===== config.mk =====
export PLATFORM = ihp-sg13g2
export DESIGN_NAME = psum_drain
export DESIGN_NICKNAME = d
export VERILOG_FILES = /design/src/rtl/psum_pkg.sv /design/src/rtl/psum_requant.sv /design/src/rtl/psum_drain.sv
export SDC_FILE = /design/constraint.sdc
export NUM_CORES = 1
export LEC_CHECK = 0
export BUFFER_PORTS_ARGS = -buffer_cell sg13g2_buf_2
export CORE_MARGIN = 22
export CORE_UTILIZATION = 50
export DETAILED_ROUTE_END_ITERATION = 8
export PLACE_DENSITY = 0.72
export SYNTH_ARGS = -nofsm -noshare
export SYNTH_HDL_FRONTEND = slang
export SYNTH_SLANG_ARGS = --single-unit

===== constraint.sdc =====
create_clock -name clk -period 13 [get_ports clk]
set_clock_uncertainty 0.05 [all_clocks]
set_input_delay 2.6 -clock clk [delete_from_list [all_inputs] [get_ports clk]]
set_output_delay 2.6 -clock clk [all_outputs]
set_load 0.02 [all_outputs]

===== src/rtl/psum_pkg.sv =====
// ---------------------------------------------------------------------------
// psum_pkg
// Shared definitions for the partial-sum drain / requantization stage.
//   LANE_W  : width of one accumulated partial-sum / bias lane
//   OUT_W   : width of one requantized output lane (int8)
//   SAT_MAX : upper saturation bound of an output lane
//   SAT_MIN : lower saturation bound of an output lane
//   state_t : drain controller states
// ---------------------------------------------------------------------------
package psum_pkg;

  localparam int LANE_W  = 32;
  localparam int OUT_W   = 8;
  localparam int SAT_MAX = 127;
  localparam int SAT_MIN = -128;

  typedef enum logic [1:0] {
    IDLE = 2'd0,
    CALC = 2'd1,
    OUT  = 2'd2
  } state_t;

endpackage


===== src/rtl/psum_requant.sv =====
// ---------------------------------------------------------------------------
// psum_requant
// Combinational requantization of one lane: bias add, round-half-up
// arithmetic right shift, optional ReLU, saturation to int8.
// Optional feature macro: PSUM_DRAIN_RELU_EN (negative results clamp to 0).
// Ports:
//   psum  in  LANE_W  signed accumulated partial sum
//   bias  in  LANE_W  signed bias
//   shift in  5       right-shift amount 0..31
//   q     out OUT_W   signed saturated result
// ---------------------------------------------------------------------------
module psum_requant
  import psum_pkg::*;
(
  input  logic [LANE_W-1:0] psum,
  input  logic [LANE_W-1:0] bias,
  input  logic [4:0]        shift,
  output logic [OUT_W-1:0]  q
);

  // Two guard bits: psum + bias + rounding constant cannot overflow 34 bits.
  localparam int SW = LANE_W + 2;

  logic signed [SW-1:0] rnd;
  logic signed [SW-1:0] sum;
  logic signed [SW-1:0] shifted;
  logic signed [SW-1:0] clipped;

  always_comb begin
    rnd     = '0;
    if (shift != 5'd0) begin
      rnd = SW'(1) << (shift - 5'd1);
    end
    sum     = SW'($signed(psum)) + SW'($signed(bias)) + rnd;
    shifted = sum >>> shift;
`ifdef PSUM_DRAIN_RELU_EN
    clipped = shifted[SW-1] ? '0 : shifted;
`else
    clipped = shifted;
`endif
    if (clipped > SW'(SAT_MAX)) begin
      q = OUT_W'(SAT_MAX);
    end else if (clipped < SW'(SAT_MIN)) begin
      q = OUT_W'(SAT_MIN);
    end else begin
      q = clipped[OUT_W-1:0];
    end
  end

endmodule


===== src/rtl/psum_drain.sv =====
// ---------------------------------------------------------------------------
// psum_drain
// Captures one accumulated vector plus per-lane biases on start, requantizes
// one lane per cycle into an int8 output buffer and presents the packed
// result on a valid/ready port.
// Optional feature macro: PSUM_DRAIN_RELU_EN (see psum_requant).
// Ports:
//   clk, rst_n  clock (rising edge), async active-low reset
//   start       capture request, sampled only in IDLE
//   din, bias   DW-bit packed signed 32-bit lanes
//   shift       5-bit rounding right-shift, captured with din
//   acc_clr     one-cycle pulse after capture
//   busy        high from capture until output transfer
//   out_valid   packed result valid
//   out_ready   downstream accepts (ignored outside OUT)
//   out_data    LANES*OW packed signed int8 lanes
//   done        one-cycle pulse after output transfer
// ---------------------------------------------------------------------------
module psum_drain
  import psum_pkg::*;
#(
  parameter int DW    = 288,
  parameter int LANES = DW / 32,
  parameter int OW    = 8
) (
  input  logic                clk,
  input  logic                rst_n,
  input  logic                start,
  input  logic [DW-1:0]       din,
  input  logic [DW-1:0]       bias,
  input  logic [4:0]          shift,
  output logic                acc_clr,
  output logic                busy,
  output logic                out_valid,
  input  logic                out_ready,
  output logic [LANES*OW-1:0] out_data,
  output logic                done
);

  localparam int CNT_W = (LANES > 1) ? $clog2(LANES) : 1;

  state_t             state;
  state_t             state_next;
  logic [CNT_W-1:0]   lane_cnt;
  logic               last_lane;
  logic [DW-1:0]      din_q;
  logic [DW-1:0]      bias_q;
  logic [4:0]         shift_q;
  logic [LANES*OW-1:0] out_buf;
  logic [LANE_W-1:0]  psum_lane;
  logic [LANE_W-1:0]  bias_lane;
  logic [OUT_W-1:0]   lane_q;

  assign last_lane = (lane_cnt == CNT_W'(LANES - 1));
  assign out_data  = out_buf;

  // State register.
  always_ff @(posedge clk or negedge rst_n) begin
    if (!rst_n) begin
      state <= IDLE;
    end else begin
      state <= state_next;
    end
  end

  // Next-state and state-decoded outputs.
  always_comb begin
    state_next = state;
    busy       = 1'b0;
    out_valid  = 1'b0;
    case (state)
      IDLE: begin
        if (start) begin
          state_next = CALC;
        end
      end
      CALC: begin
        busy = 1'b1;
        if (last_lane) begin
          state_next = OUT;
        end
      end
      OUT: begin
        busy      = 1'b1;
        out_valid = 1'b1;
        if (out_ready) begin
          state_next = IDLE;
        end
      end
      default: begin
        state_next = IDLE;
      end
    endcase
  end

  // Lane mux feeding the single shared requantizer.
  always_comb begin
    psum_lane = din_q[lane_cnt*LANE_W +: LANE_W];
    bias_lane = bias_q[lane_cnt*LANE_W +: LANE_W];
  end

  psum_requant u_requant (
    .psum  (psum_lane),
    .bias  (bias_lane),
    .shift (shift_q),
    .q     (lane_q)
  );

  // Capture registers, lane counter, output buffer and handshake pulses.
  // The output buffer is deliberately not cleared after a transfer.
  always_ff @(posedge clk or negedge rst_n) begin
    if (!rst_n) begin
      din_q    <= '0;
      bias_q   <= '0;
      shift_q  <= '0;
      lane_cnt <= '0;
      out_buf  <= '0;
      acc_clr  <= 1'b0;
      done     <= 1'b0;
    end else begin
      acc_clr <= 1'b0;
      done    <= 1'b0;
      case (state)
        IDLE: begin
          if (start) begin
            din_q    <= din;
            bias_q   <= bias;
            shift_q  <= shift;
            lane_cnt <= '0;
            acc_clr  <= 1'b1;
          end
        end
        CALC: begin
          out_buf[lane_cnt*OW +: OW] <= OW'($signed(lane_q));
          lane_cnt <= last_lane ? '0 : lane_cnt + 1'b1;
        end
        OUT: begin
          if (out_ready) begin
            done <= 1'b1;
          end
        end
        default: begin
        end
      endcase
    end
  end

endmodule


==> results of run 1 <==
==> metal layers <==
| metal | vias to the layer above | GRT usage [%] | routed length (um) |
|---|---|---|---|
| Metal4 | 14 | 0.508 | 7920 |
| Metal2 | 14948 | 30.2 | 90800 |
| Metal1 | 15443 | - | - |
| Metal3 | 929 | 20.0 | 78500 |
| Metal5 | - | 0 | 47 |
==> cells in the final DEF (no fill, tap or decap), drive strengths merged <==
master / instances
a21o: 56
a21oi: 126
a221oi: 112
a22oi: 75
and2: 59
and3: 28
and4: 15
buf: 1166
dfrbpq: 661
inv: 53
mux2: 691
mux4: 106
nand2: 259
nand2b: 29
nand3: 99
nand3b: 9
nand4: 65
nor2: 319
nor2b: 19
nor3: 83
nor4: 41
o21ai: 199
or2: 44
or3: 15
or4: 23
xnor2: 74
xor2: 29
==> cell usage after synthesis, types with 41 or more instances <==
| cell | instances |
|---|---|
| a21o_1 | 56 |
| a21oi_1 | 119 |
| a221oi_1 | 112 |
| a22oi_1 | 75 |
| and2_1 | 59 |
| buf_1 | 270 |
| buf_2 | 76 |
| buf_4 | 41 |
| buf_8 | 50 |
| dfrbpq_1 | 661 |
| inv_1 | 52 |
| mux2_1 | 691 |
| mux4_1 | 106 |
| nand2_1 | 246 |
| nand3_1 | 99 |
| nand4_1 | 65 |
| nor2_1 | 305 |
| nor3_1 | 76 |
| o21ai_1 | 199 |
| or2_1 | 44 |
| xnor2_1 | 74 |
==> worst reg2reg max path: cells and delay by family, from the launching register on <==
| kind | cells | stage delay, ps |
|---|---|---|
| flip-flops | 1 | 180 |
| XOR/XNOR | 1 | 310 |
| AO/OA/AOI/OAI | 13 | 2450 |
| multiplexers | 2 | 520 |
| AND/OR/NAND/NOR | 6 | 1450 |
| buffers and inverters | 7 | 2130 |
==> kinds of logic (layout without fill, tap and decap cells) <==
family / Yosys count / after routing / share of synthesized area [%]
DFF: 661 / 661 / 45.0
muxes: 797 / 797 / 23.0
AOI/OAI and AO/OA: 568 / 568 / 8.52
xor gates and xnor gates: 103 / 103 / 2.08
buffers and inverters: 509 / 1219 / 7.74
and+or+nand+nor: 1107 / 1107 / 13.6
==> layout make-up <==
cell class | count | area, um^2
clock buffers | 114 | 5150
fillers | 7396 | 62600
inverters | 53 | 290
multi-input cells | 2575 | 34000
flip-flops and latches | 661 | 32400
repair buffers | 1052 | 8830
==> registers in the layout, indices dropped and copies added (netlist names) <==
register / cells
out_data: 72
lane_cnt: 4
state: 2
done: 1
shift_q: 5
bias_q: 288
acc_clr: 1
din_q: 288
==> final timing paths <==
path / from / to / slack [ps] / depth (start not counted)
max: lane_cnt[0]$_DFFE_PN0P_ / out_data[24]$_DFFE_PN0P_ / 5760 / 29
min: din_q[273]$_DFFE_PN0P_ / din_q[273]$_DFFE_PN0P_ / 250 / 2
max reg2reg: lane_cnt[0]$_DFFE_PN0P_ / out_data[24]$_DFFE_PN0P_ / 5760 / 29
min reg2reg: din_q[273]$_DFFE_PN0P_ / din_q[273]$_DFFE_PN0P_ / 250 / 2
max in group asynchronous: rst_n / bias_q[52]$_DFFE_PN0P_ / 8260 / 10
min in group asynchronous: rst_n / din_q[74]$_DFFE_PN0P_ / 2440 / 1
==> stage by stage <==
step	setup WS [ps]	hold slack, ps	instances	area, um^2	utilization [%]
floorplan	8490	231	3745	72000	-
global placement	6010	243	4341	75500	52.7
detailed placement	5820	245	4341	75500	52.7
CTS	5830	255	4455	80700	56.3
global route	5160	266	4455	80700	56.3
finish	5760	251	4455	80700	56.3
==> results_dict.tcl, run 1 <==
set metrics [dict create \
    crit_fanout 8 \
    cts-hold-fix-buffers 0 \
    fanout_violations 1 \
    critical_path.most_common_cell "buf_1" \
    cts.repair_timing.setup_buffer_count 0 \
    post_synthesis_cells 3745 \
    cp-end-kind "register" \
    synth.yosys.seq_area_share_pct 45.0 \
    result_of_the_run "complete, but fails checks" \
    vias 31334 \
    crit_path_start_kind "register" \
    failed_checks "fanout limit" \
    routabilityCongestion 0.626 \
    yosysTopAreaCellShare_pct 45.0 \
    clock_tree.htree_level_count 4 \
    worst_ep_arrival_time_ps 7400 \
    synthDistinctLibCells 40 \
    critical_path_required_time_ps 13160 \
    timing.hold.worst.class "register to register" \
    fp-row-count 100 \
    critical_path.slowest_cell "nor3_1" \
    design.core.area_um2 143000 \
    fin_nets 5028 \
    top_level_ports 661 \
    final.setup.tns_ps 0 \
    synth_top_flop_cell "dfrbpq_1" \
    netlist.top_cell.by_area "dfrbpq_1" \
    place.detailed.hpwl_um 147000 \
    max-slew-margin-rel_pct 75.1 \
    ctsLongestPathBuffers 3 \
    synth_top_area_cells "dfrbpq_1 45%, mux2_1 17%, mux4_1 5.6%" \
    vias_per_cell 7.03 \
    critPathTopFamily "compound AO/OA/AOI/OAI gates" \
    worst_skew_pair.late_latency_ps 350 \
    antenna_found_initial 1 \
    die-height_um 423 \
    tightest_slew_ps 625 \
    grt_overflow_total 0 \
    floorplan.initialDensity_pct 50.2 \
    cts_resized 0 \
    drc_errors 0 \
    final_period_minus_worst_setup_slack_ps 7240 \
    grt_start_max_net_pins 17 \
    worstPathBufferInverterCount 7 \
    routed_wire_length_per_instance_um 39.8 \
    syn_area_per_cell_um2 19.2 \
    drt_pre_antenna_iters 5 \
    library_cell_used_as_clock_root_buffer "buf_16" \
    grt_setup_unrepaired "false" \
    die_area_um2 179000 \
    cts_buffers 100 \
    routed_wl_um 177000 \
    grt_pass1_vias 32340 \
    final_max_slew_viol_count 0 \
    finalSetupViolCount 0 \
    synth.ff_latch_count 661 \
    grt_util_all_layers_pct 12.4 \
    fmaxAchievable_mhz 138 \
    final_layout_size_suffix_gt1_share_pct 18.6 \
    ys_warn_count 1 \
    die_w_um 423 \
    numPortBuffers 660 \
    insertedDiodeCount 0 \
    max_cap_viol_count 0 \
    taps 0 \
    report.final.hold_viol_count 0 \
    synthToLayoutAreaGrowth_pct 12.1 \
    first_iter_violations 2090 \
    numClockSinks 661 \
    fin_crit_sh_pct 55.7 \
    tritoncts_clock_tree "done" \
    grt_pass1_wl_um 255000 \
    setup_crit_path_kind "register to register" \
    netlist_area_um2 72000 \
    cts.reportedPaths.clkPinSlew_ps 20 \
    critical_path.max_stage_delay_ps 510 \
    ant_nets 0 \
    synthesis.nets 4330 \
]
Power of run 1 is not shown: default switching activity piles up to over one toggle a cycle in this logic, so the estimate is an artifact.
==> inputs of run 2 (changes only) <==
--- a/config.mk
+++ b/config.mk
@@ -9,7 +9,7 @@
 export CORE_MARGIN = 22
 export CORE_UTILIZATION = 50
 export DETAILED_ROUTE_END_ITERATION = 8
-export PLACE_DENSITY = 0.72
+export PLACE_DENSITY = 0.75
 export SYNTH_ARGS = -nofsm -noshare
 export SYNTH_HDL_FRONTEND = slang
 export SYNTH_SLANG_ARGS = --single-unit
==> constraint.sdc (replaced) <==
create_clock -name clk -period 6.1 [get_ports clk]
set_clock_uncertainty 0.05 [all_clocks]
set_input_delay 1.22 -clock clk [delete_from_list [all_inputs] [get_ports clk]]
set_output_delay 1.22 -clock clk [all_outputs]
set_load 0.02 [all_outputs]
==> run 2 against run 1 <==
  * The flow still finishes with violations (fanout limit)
  * Global-route usage fell by 0.060 points
  * Via count up 2.1%
  * Routed wire length up 0.19%
  * Final area grew 1.2%
  * Register-to-register slack worse by 5500 ps
  * Clock-buffer cell count stayed put
  * Utilization is 0.68 points higher
  * Critical path type unchanged
==> results_dict.tcl, run 2 (same netlist as run 1, synthesis figures left out) <==
set metrics [dict create \
    result_of_the_run "complete, but fails checks" \
    failed_checks "fanout limit" \
    cts-hold-fix-buffers 0 \
    routabilityCongestion 0.621 \
    critical_path_required_time_ps 6260 \
    taps 0 \
    cp-end-kind "register" \
    design_area_um2 81700 \
    placed_area_um2 76100 \
    report.final.hold_viol_count 0 \
    routed_wl_um 178000 \
    numPortBuffers 660 \
    timing.hold.worst.class "register to register" \
    synthToLayoutAreaGrowth_pct 13.4 \
    fmaxAchievable_mhz 171 \
    floorplan.initialDensity_pct 50.2 \
    drt_pre_antenna_iters 5 \
    crit_path_start_kind "register" \
    mostFrequentLayoutCell "buf_2" \
    grt_start_max_net_pins 17 \
    place.detailed.hpwl_um 146000 \
    final_design_utilization_pct 57.0 \
    first_iter_violations 2210 \
    layout_common_cells "697 x buf_2, 691 x mux2_1, 660 x dfrbpq_1" \
    ant_nets 0 \
    design.core.area_um2 143000 \
    final_layout_size_suffix_gt1_share_pct 19.6 \
    die-height_um 423 \
    vias 31997 \
    top_level_ports 661 \
    finalSetupViolCount 0 \
    grt_util_all_layers_pct 12.4 \
    grt_overflow_total 0 \
    die_w_um 423 \
    fin_nets 5115 \
    fin_crit_sh_pct 95.8 \
    critical_path.max_stage_delay_ps 340 \
    crit_fanout 8 \
    routed_wire_length_per_instance_um 39.1 \
    critPathTopFamily "simple AND/OR/NAND/NOR gates" \
    cts.reportedPaths.clkPinSlew_ps 20 \
    fill_cells 7236 \
    ctsLongestPathBuffers 3 \
    vias_per_cell 7.04 \
    library_cell_used_as_clock_root_buffer "buf_16" \
    critical_path.slowest_cell "mux4_1" \
    max-slew-margin-rel_pct 61.8 \
    final_max_slew_viol_count 0 \
    clock_tree.htree_level_count 4 \
    setup_crit_path_kind "register to register" \
    worst_skew_pair.late_latency_ps 360 \
    tightest_slew_ps 957 \
    antenna_found_initial 3 \
    numClockSinks 661 \
    tritoncts_clock_tree "done" \
    grt_pass1_wl_um 253000 \
    max_cap_viol_count 0 \
    cts_buffers 100 \
    drc_errors 0 \
    worstPathBufferInverterCount 7 \
    worst_ep_arrival_time_ps 6000 \
    insertedDiodeCount 0 \
    die_area_um2 179000 \
    grt_pass1_vias 32246 \
    final_period_minus_worst_setup_slack_ps 5840 \
    fp-row-count 100 \
    critical_path.most_common_cell "buf_1" \
    fanout_violations 1 \
]
-- run 2: cell types whose count changed in the layout (fill, tap and decap cells not counted), moves of 3 or more --
cell	previous run	this run
nor3_1	76	73
buf_4	0	8
buf_8	1	11
nor3_2	7	10
buf_2	660	697
buf_1	392	424
-- run 2: layer usage --
layer   global-route usage (%)  share of wire [%]  wire length, um  up-vias
Metal5                       0              0.041               72        -
Metal4                   0.343                4.5             7950       12
Metal3                    19.9                 44            79000     1076
Metal2                    30.3                 51            90600    15293
Metal1                       -                  -                -    15616
-- run 2: layout make-up --
| type | count | area [um^2] | area share (%) |
|---|---|---|---|
| clock buffers | 114 | 5150 | 6.31 |
| flip-flops and latches | 661 | 32400 | 39.7 |
| inverters | 53 | 290 | 0.355 |
| repair buffers | 1139 | 9750 | 11.9 |
| multi-input cells | 2575 | 34100 | 41.7 |
-- run 2: worst paths after layout --
path                                               from                  endpoint  slack (ps)  depth (start not counted)
max in group asynchronous                         rst_n  out_data[37]$_DFFE_PN0P_        3330                          7
min in group asynchronous                         rst_n    din_q[232]$_DFFE_PN0P_        1230                          2
worst min register to register  bias_q[271]$_DFFE_PN0P_   bias_q[271]$_DFFE_PN0P_         250                          2
worst min-delay path            bias_q[271]$_DFFE_PN0P_   bias_q[271]$_DFFE_PN0P_         250                          2
worst max register to register  lane_cnt[0]$_DFFE_PN0P_  out_data[48]$_DFFE_PN0P_         260                         30
worst max-delay path            lane_cnt[0]$_DFFE_PN0P_  out_data[48]$_DFFE_PN0P_         260                         30
-- run 2: timing repair --
action / CTS / global route
setup buffers: 2 / 45
resized for setup: 0 / 15
setup endpoints to repair: 1 / 63
pin swaps: 1 / 24
cloned: 0 / 0
-- run 2: stage by stage --
step	setup slack [ps]	hold slack (ps)	setup TNS [ps]	instances
detailed placement	-49.2	247	-307	4381
global placement	109	244	0	4381
floorplan	1590	231	0	3745
CTS	72.4	255	0	4497
global route	-69.1	265	-480	4542
finish	257	253	0	4542
-- run 2: worst min-delay path: cells and delay by family, from the launching register on --
family,cells,cell delay (ps)
AO/OA/AOI/OAI,1,60
flip-flops,1,160
buffers and inverters,1,50
Power of run 2 is left out for the same reason.
==> inputs of run 3 (changes only) <==
--- a/config.mk
+++ b/config.mk
@@ -5,11 +5,12 @@
 export SDC_FILE = /design/constraint.sdc
 export NUM_CORES = 1
 export LEC_CHECK = 0
+export ABC_AREA = 1
 export BUFFER_PORTS_ARGS = -buffer_cell sg13g2_buf_2
 export CORE_MARGIN = 22
 export CORE_UTILIZATION = 50
 export DETAILED_ROUTE_END_ITERATION = 8
-export PLACE_DENSITY = 0.75
+export PLACE_DENSITY = 0.77
 export SYNTH_ARGS = -nofsm -noshare
 export SYNTH_HDL_FRONTEND = slang
 export SYNTH_SLANG_ARGS = --single-unit
==> run 3 against run 2 <==
  * The run still ends with fanout limit unresolved
  * Register-to-register slack better by 270 ps
  * Final area down 9.8%
  * Setup slack better by 270 ps
  * Non-clock buffer count down 54
  * Via count down 13%
==> results_dict.tcl, run 3 <==
set metrics [dict create \
    fin_nets 4835 \
    grt_setup_unrepaired "false" \
    grtUsagemetal2_pct 31.2 \
    grt_use_metal3_pct 19.4 \
    design.core.area_um2 122000 \
    max-slew-margin-rel_pct 47.9 \
    routabilityCongestion 0.594 \
    layout_common_cells "689 x buf_2, 660 x dfrbpq_1, 555 x mux2_1" \
    taps 0 \
    floorplan.initialDensity_pct 50.6 \
    final.setup.tns_ps 0 \
    numPortBuffers 660 \
    post_synth_most_frequent_cells "661 x dfrbpq_1, 555 x mux2_1, 384 x nand2_1" \
    yosysTopAreaCellShare_pct 52.5 \
    numClockSinks 661 \
    first_iter_violations 1512 \
    critical_path.slowest_cell "dfrbpq_1" \
    fin_crit_sh_pct 91.4 \
    critical_path.most_common_cell "nand2_2" \
    synthToLayoutAreaGrowth_pct 19.4 \
    final_max_slew_viol_count 0 \
    report.final.hold_viol_count 0 \
    worst_skew_pair.late_latency_ps 360 \
    synthesis.nets 3871 \
    grt_start_max_net_pins 17 \
    syn_area_per_cell_um2 18.8 \
    drc_errors 0 \
    netlist.top_cell.by_area "dfrbpq_1" \
    yosysMostFrequentCell "dfrbpq_1" \
    clock_tree.htree_level_count 4 \
    worst_ep_arrival_time_ps 5730 \
    synth.yosys.seq_area_share_pct 52.5 \
    global_route.peak_usage_layer "Metal2" \
    antenna_found_initial 0 \
    fill_cells 5999 \
    synth_top_area_cells "dfrbpq_1 52%, mux2_1 16%, nand2_1 4.5%" \
    synthDistinctLibCells 33 \
    routed_wl_um 154000 \
    failed_checks "fanout limit" \
    final_layout_size_suffix_gt1_share_pct 23.8 \
    crit_path_start_kind "register" \
    cts-hold-fix-buffers 0 \
    max_cap_viol_count 0 \
    ctsLongestPathBuffers 3 \
    critical_path.reg2reg.startpoint "lane_cnt[0]$_DFFE_PN0P_" \
    drt_pre_antenna_iters 5 \
    tritoncts_clock_tree "done" \
    result_of_the_run "complete, but fails checks" \
    synth.ff_latch_count 661 \
    vias 27687 \
    routed_wire_length_per_instance_um 36.1 \
    ys_warn_count 1 \
    die_area_um2 156000 \
    timing.hold.worst.class "register to register" \
    grt_pass1_wl_um 222000 \
    crit_fanout 8 \
    mostFrequentLayoutCell "buf_2" \
    cp-end-kind "register" \
    critical_path.max_stage_delay_ps 190 \
    grt.metal4_usage_pct 0.495 \
    vias_per_cell 6.50 \
    post_synthesis_cells 3286 \
    ant_nets 0 \
    top_level_ports 661 \
    cts_buffers 100 \
    synth_top_flop_cell "dfrbpq_1" \
    netlist_area_um2 61700 \
    critical_path_required_time_ps 6260 \
    insertedDiodeCount 0 \
    timing.hold.worst.start "out_data[15]$_DFFE_PN0P_" \
    fp-row-count 92 \
    cts.reportedPaths.clkPinSlew_ps 30 \
    final_period_minus_worst_setup_slack_ps 5570 \
    place.detailed.hpwl_um 126000 \
    grt_util_all_layers_pct 12.5 \
    fmaxAchievable_mhz 179 \
    fanout_violations 1 \
    setup_crit_path_kind "register to register" \
    tightest_slew_ps 1310 \
    critPathLaunch "lane_cnt[0]$_DFFE_PN0P_" \
    die_w_um 395 \
    finalSetupViolCount 0 \
    die-height_um 395 \
    grt_overflow_total 0 \
    grt_pass1_vias 28536 \
    library_cell_used_as_clock_root_buffer "buf_16" \
]
==> run 3: cell types whose count changed after synthesis, moves of 61 or more <==
| cell | delta |
|---|---|
| buf_1 | -142 |
| mux4_1 | -106 |
| nor3_1 | -62 |
| nand3_1 | +122 |
| nor2_1 | -139 |
| a21oi_1 | +76 |
| a221oi_1 | -70 |
| o21ai_1 | -61 |
| nand2_1 | +138 |
| mux2_1 | -136 |
| nand2_2 | +112 |
| a22oi_1 | +75 |
==> run 3: worst max-delay path, delay by kind of cell (launching register included) <==
| family | cells | cell delay (ps) |
|---|---|---|
| compound gates | 3 | 300 |
| xor+xnor | 2 | 230 |
| buf+inv | 9 | 1110 |
| flops | 1 | 190 |
| simple gates | 49 | 3540 |
==> run 3: area by class of cell <==
cell class	instances	area, um^2	area share (%)
clock buffer	114	5150	6.99
inverter	119	713	0.968
multi-input combinational	2283	26100	35.5
sequential	661	32400	44.0
timing repair buffer	1085	9280	12.6
==> run 3: logic make-up after synthesis <==
| group | after synthesis | share of synthesized area [%] |
|---|---|---|
| buffers and inverters | 342 | 5.18 |
| DFF | 661 | 52.5 |
| xor gates and xnor gates | 56 | 1.32 |
| AOI/OAI and AO/OA | 568 | 9.52 |
| muxes | 555 | 16.3 |
| and+or+nand+nor | 1104 | 15.2 |
==> run 3: worst paths after layout <==
kind / depth (start not counted) / slack, ps / to
hold reg to reg: 2 / 240 / out_data[15]$_DFFE_PN0P_
min in group asynchronous: 2 / 1250 / din_q[213]$_DFFE_PN0P_
max in group asynchronous: 7 / 3280 / out_data[14]$_DFFE_PN0P_
hold / removal: 2 / 240 / out_data[15]$_DFFE_PN0P_
setup / recovery: 63 / 530 / out_data[70]$_DFFE_PN0P_
setup reg to reg: 63 / 530 / out_data[70]$_DFFE_PN0P_
==> run 3: repair_timing <==
action,in CTS,in global routing
setup buffers,0,15
resized for setup,0,16
endpoints found under the setup margin,0,63
==> run 3: per-layer routing <==
metal	share of wire [%]	wire, um	up-vias
Metal1	-	-	13863
Metal2	53	81300	13032
Metal3	43	66200	780
Metal4	4.2	6460	12
Metal5	0.027	42	-
==> run 3: per-stage QoR <==
| step | hold WS [ps] | utilization, % | area, um^2 | setup slack, ps | std cells |
|---|---|---|---|---|---|
| floorplan | 212 | - | 61700 | 1590 | 3286 |
| global placement | 229 | 56.0 | 68300 | 321 | 4133 |
| detailed placement | 235 | 56.0 | 68300 | 100 | 4133 |
| CTS | 195 | 60.2 | 73500 | 172 | 4247 |
| global route | 253 | 60.4 | 73600 | 3.79 | 4262 |
| finish | 237 | 60.4 | 73600 | 526 | 4262 |
Power of run 3 is left out for the same reason.
